## config.mk

```make
export PLATFORM = asap7
export DESIGN_NAME = truth_table_sweeper
export DESIGN_NICKNAME = d
export VERILOG_FILES = /design/src/rtl/truth_table_pkg.sv /design/src/rtl/tt_vector_counter.sv /design/src/rtl/truth_table_sweeper.sv
export SDC_FILE = /design/constraint.sdc
export NUM_CORES = 1
export LEC_CHECK = 0
export BUFFER_PORTS_ARGS = -buffer_cell BUFx2_ASAP7_75t_R
export CAP_MARGIN = 15
export CORE_MARGIN = 0.5
export CORE_UTILIZATION = 52
export CORNER = WC
export DETAILED_ROUTE_END_ITERATION = 6
export PLACE_DENSITY = 0.83
export SLEW_MARGIN = 10
export SYNTH_ARGS = -nofsm -noshare
export SYNTH_HDL_FRONTEND = slang
export SYNTH_SLANG_ARGS = --single-unit
```

## constraint.sdc

```tcl
# times in ps, capacitances in fF
create_clock -name clk -period 650 [get_ports clk]
set_clock_uncertainty 20 [all_clocks]
set_input_delay 32.5 -clock clk [delete_from_list [all_inputs] [get_ports clk]]
set_output_delay 32.5 -clock clk [all_outputs]
set_load 1 [all_outputs]
```

## src/rtl/truth_table_pkg.sv

```systemverilog
// Shared types and sizing helpers for the truth-table sweeper.
package truth_table_pkg;

  typedef enum logic [1:0] {
    ST_IDLE = 2'd0,
    ST_RUN  = 2'd1,
    ST_DONE = 2'd2
  } tt_state_e;

  function automatic int calc_n_vec(input int n_in);
    return 1 << n_in;
  endfunction

  function automatic int calc_tbl_w(input int n_in, input int n_out);
    return n_out * calc_n_vec(n_in);
  endfunction

endpackage

```

## src/rtl/tt_vector_counter.sv

```systemverilog
// Walks the vector index, holding each index for DWELL cycles while running.
module tt_vector_counter #(
  parameter int N_IN  = 4,
  parameter int DWELL = 1
) (
  input  logic            clk,
  input  logic            rst_n,
  input  logic            i_run,
  output logic [N_IN-1:0] o_idx,
  output logic            o_sample,
  output logic            o_last
);

  localparam int DW_W = (DWELL > 1) ? $clog2(DWELL) : 1;
  localparam logic [DW_W-1:0] DW_LAST = DW_W'(DWELL - 1);

  logic [DW_W-1:0] r_dwell_cnt;
  logic [N_IN-1:0] r_idx;

  assign o_idx    = r_idx;
  assign o_sample = i_run && (r_dwell_cnt == DW_LAST);
  assign o_last   = (r_idx == {N_IN{1'b1}});

  // Counters park at zero whenever the sweep is not running, so a new
  // sweep always starts from vector 0 with a fresh dwell window.
  always_ff @(posedge clk or negedge rst_n) begin
    if (!rst_n) begin
      r_dwell_cnt <= '0;
      r_idx       <= '0;
    end else if (!i_run) begin
      r_dwell_cnt <= '0;
      r_idx       <= '0;
    end else if (o_sample) begin
      r_dwell_cnt <= '0;
      r_idx       <= r_idx + 1'b1;
    end else begin
      r_dwell_cnt <= r_dwell_cnt + 1'b1;
    end
  end

endmodule

```

## src/rtl/truth_table_sweeper.sv

```systemverilog
// Sweeps all input codes, captures the response table and counts mismatches.
module truth_table_sweeper
  import truth_table_pkg::*;
#(
  parameter int N_IN  = 4,
  parameter int N_OUT = 1,
  parameter int DWELL = 1
) (
  input  logic                                clk,
  input  logic                                rst_n,
  input  logic                                start,
  input  logic                                abort,
  input  logic [calc_tbl_w(N_IN, N_OUT)-1:0]  expected,
  output logic [N_IN-1:0]                     stim,
  input  logic [N_OUT-1:0]                    resp,
  output logic                                busy,
  output logic                                done,
  output logic [calc_tbl_w(N_IN, N_OUT)-1:0]  captured,
  output logic [N_IN:0]                       err_count,
  output logic                                err_valid,
  output logic [N_IN-1:0]                     first_err_idx
);

  localparam int N_VEC = calc_n_vec(N_IN);
  localparam int TBL_W = calc_tbl_w(N_IN, N_OUT);

  tt_state_e        r_state;
  logic             r_busy;
  logic             r_done;
  logic [TBL_W-1:0] r_exp;
  logic [TBL_W-1:0] r_captured;
  logic [N_IN:0]    r_err_count;
  logic             r_err_valid;
  logic [N_IN-1:0]  r_first_err;

  logic [N_IN-1:0]  w_idx;
  logic             w_sample;
  logic             w_last;
  logic             w_run;
  logic [N_OUT-1:0] w_exp_bits;
  logic             w_mismatch;

  assign w_run = (r_state == ST_RUN);

  tt_vector_counter #(
    .N_IN  (N_IN),
    .DWELL (DWELL)
  ) u_cnt (
    .clk      (clk),
    .rst_n    (rst_n),
    .i_run    (w_run),
    .o_idx    (w_idx),
    .o_sample (w_sample),
    .o_last   (w_last)
  );

  always_comb begin
    w_exp_bits = '0;
    for (int k = 0; k < N_OUT; k++) begin
      w_exp_bits[k] = r_exp[k*N_VEC + int'(w_idx)];
    end
  end

  assign w_mismatch = |(w_exp_bits ^ resp);

  // The counter index lingers for one cycle after an abort, so gate it.
  assign stim          = w_run ? w_idx : '0;
  assign busy          = r_busy;
  assign done          = r_done;
  assign captured      = r_captured;
  assign err_count     = r_err_count;
  assign err_valid     = r_err_valid;
  assign first_err_idx = r_first_err;

  always_ff @(posedge clk or negedge rst_n) begin
    if (!rst_n) begin
      r_state     <= ST_IDLE;
      r_busy      <= 1'b0;
      r_done      <= 1'b0;
      r_exp       <= '0;
      r_captured  <= '0;
      r_err_count <= '0;
      r_err_valid <= 1'b0;
      r_first_err <= '0;
    end else begin
      r_done <= 1'b0;
      case (r_state)
        ST_IDLE: begin
          if (start) begin
            r_exp       <= expected;
            r_captured  <= '0;
            r_err_count <= '0;
            r_err_valid <= 1'b0;
            r_first_err <= '0;
            r_busy      <= 1'b1;
            r_state     <= ST_RUN;
          end
        end
        ST_RUN: begin
          if (abort) begin
            r_busy  <= 1'b0;
            r_state <= ST_IDLE;
          end else if (w_sample) begin
            for (int k = 0; k < N_OUT; k++) begin
              r_captured[k*N_VEC + int'(w_idx)] <= resp[k];
            end
            if (w_mismatch) begin
              r_err_count <= r_err_count + 1'b1;
              if (!r_err_valid) begin
                r_err_valid <= 1'b1;
                r_first_err <= w_idx;
              end
            end
            if (w_last) begin
              r_busy  <= 1'b0;
              r_done  <= 1'b1;
              r_state <= ST_DONE;
            end
          end
        end
        ST_DONE: begin
          r_state <= ST_IDLE;
        end
        default: begin
          r_busy  <= 1'b0;
          r_state <= ST_IDLE;
        end
      endcase
    end
  end

endmodule

```

==> results.md, run 1 <==
- The run finished with clean final reports.
- Across all register-to-register paths, the minimum setup slack is 73 ps.
- Once detail routing completed, the nets flagged for antenna violations numbered 0.
- The area of the die is 96.37 sq um.
- The depth of the worst register-to-register path is 6.
- For this run, design rule violations remaining after detail routing come to 0.
- Each instance of the synthesized netlist takes up on average 0.1352 sq um.
- The number of standard cells in the layout, taps in and fillers out is 497.
- The number of slew-limit violations in the final report is 0.
- After detailed routing, the M3 layer carries 418 microns of wire.
- Counting every instance in the synthesized netlist gives 299.
- For this run, global-route usage on M3 was measured as 22.67%.
- The critical path's largest stage delay is 131 ps.
- The diode insertion count for antenna repair is 0.
- The leakage power is 480.9 nW.
- The max-capacitance violation count is 0.
- Synthesis inferred 50 register bits.
- Setup violations remaining at the end of the flow were counted as 0.
- The M2 usage in global routing is 23.84%.
- The fraction of the cycle the final worst path needs is 88.71%.
- During placement, the flow inserted port buffers numbering 52.
- After synthesis, flip-flops and latches occupy 46.88% of the total area.
- The critical-path cell with the highest stage delay is DFFASRHQNx1_ASAP7_75t_R.
- The final layout contains routed wiring with a total length of 798 microns.
- The die is 9.817 microns tall.
- The wire length of the first global-routing pass is 1.358 mm.
- After floorplanning, the core was sized to cover 75.58 sq um.
- CTS placed an instance of BUFx2_ASAP7_75t_R at the clock tree root.
- In the final routing, the length of wire on M2 measures 282 microns.
- Of all nets on the critical path, the largest fanout is 19.
- Dividing the detail-routed via count by the number of cells gives 6.356.
- The critical path goes through INVx2 -> NAND2x1 -> NOR2x1 -> OR2x2 -> AND3x1 -> AO32x1.
- For this run, the number of Yosys warnings is 1.
- Setup repair after global routing left no endpoint under its margin.
- The critical path startpoint category is a flop.
- No sink is reached through more buffers than the 2 on the longest clock path.
- In this run, the number of DRC markers left after iteration 0 of detailed routing was 112.
- The post-synth design cell area is 40.43 sq um.
- The number of gates resized after CTS is 0.
- The final hold violation count is 0.
- The initialized floorplan defines 32 standard-cell rows.
- The starting density of the core is 53.49%.
- TritonCTS built the clock tree.
- The per-cell routed wire length is 1.606 microns.
- Static timing analysis puts the maximum clock frequency at 1734 MHz.
- After the last flow step, the layout net total stands at 453.
- STA puts the critical path data arrival time at 614 ps.
- The startpoint of the most critical register-to-register path is r_state[0]$_DFFE_PN0P_.
- The largest net degree at the start of global routing is 33.
- The min-delay analysis places its worst path in the category in2async.
- Counting I/O delays and the setup requirement, the final critical path takes 576.6 ps.
- By startpoint and endpoint, the worst setup path is classified as reg2reg.
- For this design, the CTS-stage hold fixing added 53 buffers.
- The depth of the CTS H-tree is 2.
- In the final layout, the share of cells above drive strength 1 is 36.03%.
- The total global-route track usage is 10.63%.
- Counting tap cells, the placed design contains a total of 436 instances.
- For this run, the detailed router's first-pass iteration total came to 4.
- The layout has 395 filler cells.
- At the end of routability-driven placement, the weighted congestion stood at 0.5285.
- The area growth from synthesis to layout is 25.24%.
- The die width is 9.817 microns.
- The worst pin sits at a relative slew slack of 32.91%.
- The unique cell type count in the Yosys netlist is 25.
- The number of global-route vias before repair is 3014.
- 53 I/O pins were placed.
- The critical path endpoint category is a flop.
- The remaining global-route overflow is 0.
- Global routing used 2.879% of the available M4 tracks.
- The data required time at the worst endpoint is 687 ps.
- At the pin with the least slew margin, the transition time is 214.7 ps.
- The global-route layer with the greatest usage is M2.
- The clock transition at the register clock pins on the worst setup and hold paths after CTS is 66 ps.
- The number of clock sinks is 50.
- The total number of vias is 3159.
- Counting the buffers created by CTS gives 5.
- The maximum vdd ir drop is 0.001275 V.
- In this run the post-CTS setup repair buffer count came out at 0.
- The wire-length estimate of the detail-placed layout is 547.8 microns.
- The clock network latency to the later pin of the worst-skew pair is 84 ps.
- In this run the critical register-to-register path is captured at captured[9]$_DFFE_PN0P_.
- The total negative slack is 0 ps.
- The total M4 wirelength after detailed routing is 77 microns.
- In this run the power density over the cells is 3639 nW/um^2.
## cell usage after synthesis
library cell,number,area [sq um]
BUFx3_ASAP7_75t_R,6,0.5249
BUFx2_ASAP7_75t_R,25,1.823
NAND3x1_ASAP7_75t_R,4,0.6415
NOR2x1_ASAP7_75t_R,11,0.9623
OA211x2_ASAP7_75t_R,9,1.050
OA33x2_ASAP7_75t_R,2,0.2916
OR3x1_ASAP7_75t_R,7,0.6124
NAND2x1_ASAP7_75t_R,33,2.887
BUFx6f_ASAP7_75t_R,2,0.2916
INVx1_ASAP7_75t_R,39,1.706
AO221x1_ASAP7_75t_R,1,0.1458
TIEHIx1_ASAP7_75t_R,1,0.04374
OR2x2_ASAP7_75t_R,4,0.3499
AND4x1_ASAP7_75t_R,1,0.1021
AND3x2_ASAP7_75t_R,1,0.1021
AO32x1_ASAP7_75t_R,20,2.333
DFFASRHQNx1_ASAP7_75t_R,50,18.95
OAI21x1_ASAP7_75t_R,3,0.3499
AND5x2_ASAP7_75t_R,1,0.2916
INVx2_ASAP7_75t_R,2,0.1166
AO21x1_ASAP7_75t_R,40,3.499
AND2x2_ASAP7_75t_R,15,1.312
OA21x2_ASAP7_75t_R,3,0.3062
AND3x1_ASAP7_75t_R,18,1.575
AO221x2_ASAP7_75t_R,1,0.1604
## registers in the layout (all words and copies together) (netlist names)
register / flops
captured: 16
r_exp: 16
r_state: 2
busy: 1
u_cnt.o_idx: 4
err_count: 5
done: 1
first_err_idx: 4
err_valid: 1
## layer usage
layer | up-vias | share of wire, %
M1 | 1210 | -
M3 | 191 | 52
M4 | 35 | 9.6
M5 | 0 | 2.5
M7 | - | 0
M6 | 0 | 0
M2 | 1723 | 35
## report_power, final
| group | switching, W | internal (W) |
|---|---|---|
| registers | 0.00000762 | 0.0000637 |
| logic | 0.0000386 | 0.0000360 |
| clock network | 0.0000213 | 0.0000165 |
## kinds of logic (layout without fill, tap and decap cells)
family                 after synthesis  in the layout  share of synthesized area, %
and+or+nand+nor                     95             95                         21.85
AOI/OAI and AO/OA                   79             79                         20.12
buffers and inverters               74            159                         11.03
DFF                                 50             50                         46.88
other                                1             50                        0.1082
## how the worst max path moves through the flow
stage	start	to	slack, ps	depth (start not counted)
after floorplan	r_state[0]$_DFFE_PN0P_	captured[0]$_DFFE_PN0P_	133	9
after global placement	u_cnt.o_idx[3]$_DFFE_PN0P_	err_count[4]$_DFFE_PN0P_	102	7
after detailed placement	r_state[0]$_DFFE_PN0P_	captured[9]$_DFFE_PN0P_	91	6
after CTS	r_state[0]$_DFFE_PN0P_	captured[9]$_DFFE_PN0P_	81	6
after global routing	r_state[0]$_DFFE_PN0P_	captured[8]$_DFFE_PN0P_	55	6
final	r_state[0]$_DFFE_PN0P_	captured[9]$_DFFE_PN0P_	73	6
## critical path: cells and delay by family (launching register included)
family / cells / cell delay [ps]
AOI/OAI and AO/OA: 1 / 63
buffers and inverters: 1 / 44
and+or+nand+nor: 4 / 287
DFF: 1 / 131
## area by class of cell
cell class	instances	area [sq um]	share of cell area (%)
repair buffers	110	8.019	15.84
inverters	41	1.823	3.599
tie cells	50	2.187	4.319
flip-flops and latches	50	18.95	37.43
well taps	64	1.866	3.686
clock buffers	8	0.8165	1.612
multi-input cells	174	16.97	33.52
## per-stage QoR
stage               power [W]  hold WS, ps  instance area [sq um]  setup WS [ps]  util [%]
floorplan           0.0001275       -15.75                  42.57          132.7         -
global placement    0.0001381        48.75                  45.96          102.0     60.80
detailed placement  0.0001394        49.32                  45.96          90.63     60.80
CTS                 0.0001840        6.572                  50.64          81.24     66.99
global route        0.0001911        6.878                  50.64          54.92     66.99
finish              0.0001842        4.432                  50.64          73.39     66.99
## cell usage in the layout (no fill, tap or decap), drive strengths merged
master	count
AND2	15
AND3	19
AND4	1
AND5	1
AO21	40
AO221	2
AO32	20
BUF	118
DFFASRHQN	50
INV	41
NAND2	33
NAND3	4
NOR2	11
OA21	3
OA211	9
OA33	2
OAI21	3
OR2	4
OR3	7
TIEHI	50
No activity file was read; power rests on OpenSTA's default activity.
==> run 2, diff against run 1 <==
- HOLD_SLACK_MARGIN: unset -> 8.0
==> results.md, run 2 (synthesis results as in run 1) <==
- In this run the power density over the cells is 3636 nW/um^2.
- The number of cell rows is 32.
- The placed instances occupy a cell area of 45.96 sq um.
- Global routing finished with a remaining overflow of 0.
- The headroom to the max-slew limit is 32.32%.
- Entering global routing, the biggest net connects 33 pins.
- Traced cell by cell, the critical path runs through INVx2 -> NAND2x1 -> NOR2x1 -> OR2x2 -> AND3x1 -> AO32x1.
- The critical-path cell with the highest stage delay is DFFASRHQNx1_ASAP7_75t_R.
- The die width is 9.817 microns.
- The global-route M3 utilization is 22.61%.
- The number of nets in the layout is 454.
- The critical path is of the reg2reg type.
- The root buffer cell chosen for the clock tree is BUFx2_ASAP7_75t_R.
- Clock-pin slew was measured on the worst setup and hold paths at 66 ps.
- The final hold violation count is 0.
- The die outline height is 9.817 microns.
- The largest fanout of any net on the critical path is 19.
- The flow ran to the end, and the final reports show no timing, DRC or antenna violations.
- The count of nets left with antenna violations once routing finished came out at 0.
- Setup repair after global routing left no endpoint under its margin.
- The number of top-level design ports is 53.
- The diode insertion count for antenna repair is 0.
- The number of buffers created by CTS is 5.
- The initial utilization of the core area, before any placement, comes to 53.49%.
- In the global route stage, M4 resource usage came out at 2.879%.
- The top achievable clock speed is 1732 MHz.
- The minimum clock period after layout is 577.5 ps.
- The total negative slack is 0 ps.
- The die covers 96.37 sq um.
- The region available for standard cell placement spans 75.58 sq um.
- The number of global-route vias before repair came to 3011.
- CTS saw 50 sinks.
- Compared with the post-synthesis result, the final layout area differs by 25.42%.
- The CTS tree is built.
- The finished cells cover 50.71 sq um.
- The first global-routing pass estimated 1.358 mm of wire.
- The first detailed-routing pass ran for 4 iterations.
- The ratio of routed vias to standard cells is 6.402.
- The global-route layer with the greatest usage is M2.
- The max-capacitance violation count is 0.
- The M2 usage in global routing is 24.19%.
- The clock network latency to the later pin of the worst-skew pair is 84 ps.
- The final count of negative-setup-slack endpoints is 0.
- CTS built an H-tree with a depth of 2.
- The total number of vias is 3188.
- The fraction of the cycle the final worst path needs is 88.85%.
- The HPWL after detailed placement is 547.8 microns.
- The tightest min-delay check is of the in2reg type.
- Cells with a size suffix above 1 make up 36.18% of the layout.
- The per-cell routed wire length is 1.604 microns.
- The total global-route track usage is 10.64%.
- The routed wire length is 799 microns.
- The data arrival time of the critical path is 615 ps.
- Input and output buffers added on the ports amount to 52.
- The DRC violation count after routing is 0.
- The library cells used most frequently in the layout, excluding fill and tap cells, are 117 x BUFx2_ASAP7_75t_R, 50 x DFFASRHQNx1_ASAP7_75t_R, 50 x TIEHIx1_ASAP7_75t_R.
- At the end of routability-driven placement, the weighted congestion stood at 0.5285.
- The library cell used most frequently in the layout, excluding fill and tap cells, is BUFx2_ASAP7_75t_R.
- The critical path startpoint category is a flop.
- The number of slew-limit violations in the final report is 0.
- The leakage power is 481.9 nW.
- On the worst path, the slowest cell contributes a delay of 130 ps.
- After the first detailed-routing iteration, the DRC count stood at 76.
- The data required time at the worst endpoint is 688 ps.
- The post-CTS setup buffer count is 0.
- The longest clock path from root to sink contains 2 buffers.
- The maximum vdd ir drop is 0.001272 V.
- STA classifies the critical path endpoint as a flop.
- The slew of the pin with the lowest slew margin is 216.6 ps.
[run 2: cell types whose count changed in the layout (fill, tap and decap cells not counted), sizes merged]
cell  delta
BUF      +1
[run 2: path summary, 6_finish.rpt]
check | start | depth (start not counted) | slack, ps | endpoint
min in group asynchronous | rst_n | 5 | 28 | r_exp[14]$_DFFE_PN0P_
setup / recovery | r_state[0]$_DFFE_PN0P_ | 6 | 72 | captured[9]$_DFFE_PN0P_
hold / removal | abort | 5 | 18 | r_state[1]$_DFFE_PN0P_
max in group asynchronous | rst_n | 5 | 496 | captured[4]$_DFFE_PN0P_
hold reg to reg | captured[10]$_DFFE_PN0P_ | 2 | 77 | captured[10]$_DFFE_PN0P_
setup reg to reg | r_state[0]$_DFFE_PN0P_ | 6 | 72 | captured[9]$_DFFE_PN0P_
[run 2: per-layer routing]
metal	share of wire, %	vias to the layer above	wire, microns
M7	0	-	0
M6	0	0	0
M5	2.1	0	17
M4	10	34	80
M3	52	219	417
M2	36	1723	284
M1	-	1212	-
[run 2: area by class of cell]
cell class	instances	area [sq um]
Fill cell	393	24.87
Sequential cell	50	18.95
Multi-Input combinational cell	174	16.97
Timing Repair Buffer	111	8.092
Tie cell	50	2.187
Tap cell	64	1.866
Inverter	41	1.823
Clock buffer	8	0.8165
[run 2: report_power, final]
| group | switching [W] | internal, W |
|---|---|---|
| Combinational | 0.0000388 | 0.0000360 |
| Sequential | 0.00000759 | 0.0000637 |
| Clock | 0.0000213 | 0.0000165 |
| Total | 0.0000677 | 0.000116 |
[run 2: through the flow]
stage	hold WS, ps	power (W)	std cells	utilization, %	worst slack [ps]
floorplan	-15.75	0.0001275	348	-	132.7
global placement	48.75	0.0001381	436	60.80	102.0
detailed placement	49.32	0.0001394	436	60.80	90.63
CTS	14.72	0.0001840	498	67.09	81.24
global route	14.74	0.0001912	498	67.09	54.92
finish	17.61	0.0001844	498	67.09	72.50
[run 2: timing repair]
action                    4_1_cts  5_1_grt
hold endpoints to repair       52        0
hold buffers                   54        0
gates resized for setup         0        0
[run 2: critical path, delay by kind of cell (launching register included)]
family,cells,cell delay [ps]
AOI/OAI and AO/OA,1,63
buffers and inverters,1,44
DFF,1,130
and+or+nand+nor,4,287
==> run 3, diff against run 2 <==
- MAX_ROUTING_LAYER: unset -> M5
==> results.md, run 3 (synthesis results as in run 1) <==
- VDD sags by at most 0.001103 V.
- In this run the register-to-register setup slack is 81 ps.
- TritonCTS built the clock tree.
- After detailed routing, the average wire length per cell comes to 1.610 microns.
- The total M4 wirelength after detailed routing is 81 microns.
- Across the run, the number of max-cap violations was 0.
- The critical path is of the reg2reg type.
- In this run the worst hold path is classified as in2async.
- The HPWL after detailed placement is 542.6 microns.
- The area of all placed cells without fillers is 50.36 sq um.
- Clock tree synthesis inserted a total of 5 buffers.
- The final layout contains 453 nets.
- The M4 demand-to-capacity share in global routing is 2.753%.
- The standard cell area after detailed placement is 45.96 sq um.
- Input and output buffers added on the ports amount to 52.
- The wire length of the first global-routing pass is 1.334 mm.
- The residual antenna-violating net count after detailed routing is 0.
- The layout overhead on the synthesized area is 24.56%.
- In this run the clock root is driven by a BUFx2_ASAP7_75t_R.
- In the global route stage, M3 resource usage came out at 21.55%.
- After layout, the minimum clock period comes to 568.8 ps.
- In this run the critical register-to-register path is launched from u_cnt.o_idx[3]$_DFFE_PN0P_.
- The critical path startpoint category is a flop.
- The most frequent standard cell in the layout excluding fill and tap cells is BUFx2_ASAP7_75t_R.
- The repair_antennas step left the layout with diodes totalling 0.
- Detailed routing inserted a total of 3147 vias.
- In this run the number of H-tree levels came out at 2.
- The largest net degree at the start of global routing is 33.
- Headroom to the max-slew limit came out at 33.07%.
- For this run, the total global-route usage over all layers was measured as 13.66%.
- From bottom edge to top edge, the die measures 9.817 microns.
- The flow ran to the end, and the final reports show no timing, DRC or antenna violations.
- The slew of the pin with the lowest slew margin is 214.2 ps.
- The data required time at the worst endpoint is 687 ps.
- The M2 usage in global routing is 24.27%.
- The top achievable clock speed is 1758 MHz.
- The largest single stage delay on the critical path is 146 ps.
- The number of slew-limit violations in the final report is 0.
- The routed wire length is 797 microns.
- Setup repair after global routing left no endpoint under its margin.
- The largest fanout of any net on the critical path is 10.
- The number of top-level design ports is 53.
- The clock network latency to the later pin of the worst-skew pair is 83 ps.
- The fraction of the cycle the final worst path needs is 87.51%.
- Setup violations remaining at the end of the flow were counted as 0.
- For the worst setup path, the data arrival time is 606 ps.
- The M2 routed wirelength after detailed routing is 280 microns.
- For this design the ratio of total power to cell area is 3514 nW/um^2.
- The total negative slack is 0 ps.
- The critical-path cell with the highest stage delay is DFFASRHQNx1_ASAP7_75t_R.
- The number of clock sinks is 50.
- For this configuration, the core starts out at a cell density of 53.49%.
- Across all hold checks on the routed design, the worst slack comes to 5.320 ps.
- Dividing the detail-routed via count by the number of cells gives 6.358.
- Cells with a size suffix above 1 make up 35.73% of the layout.
- The final hold violation count came to 0.
- For this run the aggregate overflow at the end of global routing stands at 0.
- The analysis attributes to cell leakage a power of 475.7 nW.
- The number of buffers on the longest clock path is 2.
- The total area inside the core boundary comes to 75.58 sq um.
- Traced cell by cell, the critical path runs through INVx2 -> OA211x2 -> OA33x2 -> NAND3x1 -> AND3x2 -> AND4x1 -> AO221x2.
- The number of DRC markers in iteration 0 is 97.
- In the detailed route, the total length drawn on M3 is 411 microns.
- Tracing the worst setup path back leads to its startpoint at u_cnt.o_idx[3]$_DFFE_PN0P_.
- The critical path endpoint category is a flop.
- The DRC violation count after routing is 0.
- Before antenna repair, the detailed router went through 4 iterations.
- The top cell types in the final layout, fill and taps aside, are 115 x BUFx2_ASAP7_75t_R, 50 x DFFASRHQNx1_ASAP7_75t_R, 50 x TIEHIx1_ASAP7_75t_R.
- The clock transition at the register clock pins on the worst setup and hold paths after CTS is 63 ps.
- The post-CTS setup buffer count is 0.
- The global routing stage identified its most utilized layer as M2.
- The last weighted congestion value of the routability-driven placer is 0.5930.
- The initialized floorplan defines 32 standard-cell rows.
- The number of global-route vias before repair is 2954.
- The area of the die is 96.37 sq um.
- Measured along the x axis, the die boundary spans 9.817 microns.
run 3: critical path, delay by kind of cell (launching register included):
kind / cells / cell delay (ps)
simple gates: 3 / 154
buf+inv: 1 / 48
compound gates: 3 / 174
flops: 1 / 146
run 3: final timing paths:
path	to	cells past startpoint
worst min-delay path	r_exp[13]$_DFFE_PN0P_	4
worst min register to register	captured[10]$_DFFE_PN0P_	2
min in group clk	r_state[1]$_DFFE_PN0P_	5
worst max register to register	err_count[4]$_DFFE_PN0P_	7
worst max-delay path	err_count[4]$_DFFE_PN0P_	7
max in group asynchronous	captured[4]$_DFFE_PN0P_	4
run 3: through the flow:
step | cells | total power, W | worst slack [ps] | util [%]
finish | 495 | 0.0001769 | 81.20 | 66.63
global route | 495 | 0.0001836 | 62.78 | 66.63
CTS | 495 | 0.0001764 | 82.39 | 66.63
detailed placement | 436 | 0.0001393 | 91.07 | 60.80
global placement | 436 | 0.0001381 | 102.0 | 60.80
floorplan | 348 | 0.0001275 | 132.7 | -
run 3: cell type report:
cell class / count / area [sq um]
tie: 50 / 2.187
multi-input combinational: 174 / 16.97
tap: 64 / 1.866
clock buffer: 6 / 0.5395
inverter: 41 / 1.823
sequential: 50 / 18.95
timing repair buffer: 110 / 8.019
fill: 379 / 25.22
run 3: metal layers:
metal  share of wire [%]  up-vias
M7                     0        -
M6                     0        0
M5                   2.9        0
M4                    10       36
M3                    52      211
M2                    35     1692
M1                     -     1208
run 3: what timing repair did:
action | in CTS | in global routing
gates resized for setup | 0 | 0
hold buffers | 53 | 0
hold endpoints to repair | 52 | 0
run 3: report_power, final:
| group | internal, W | switching (W) |
|---|---|---|
| Combinational | 0.0000360 | 0.0000389 |
| Sequential | 0.0000637 | 0.00000758 |
| Clock | 0.0000103 | 0.0000200 |
| Total | 0.000110 | 0.0000665 |
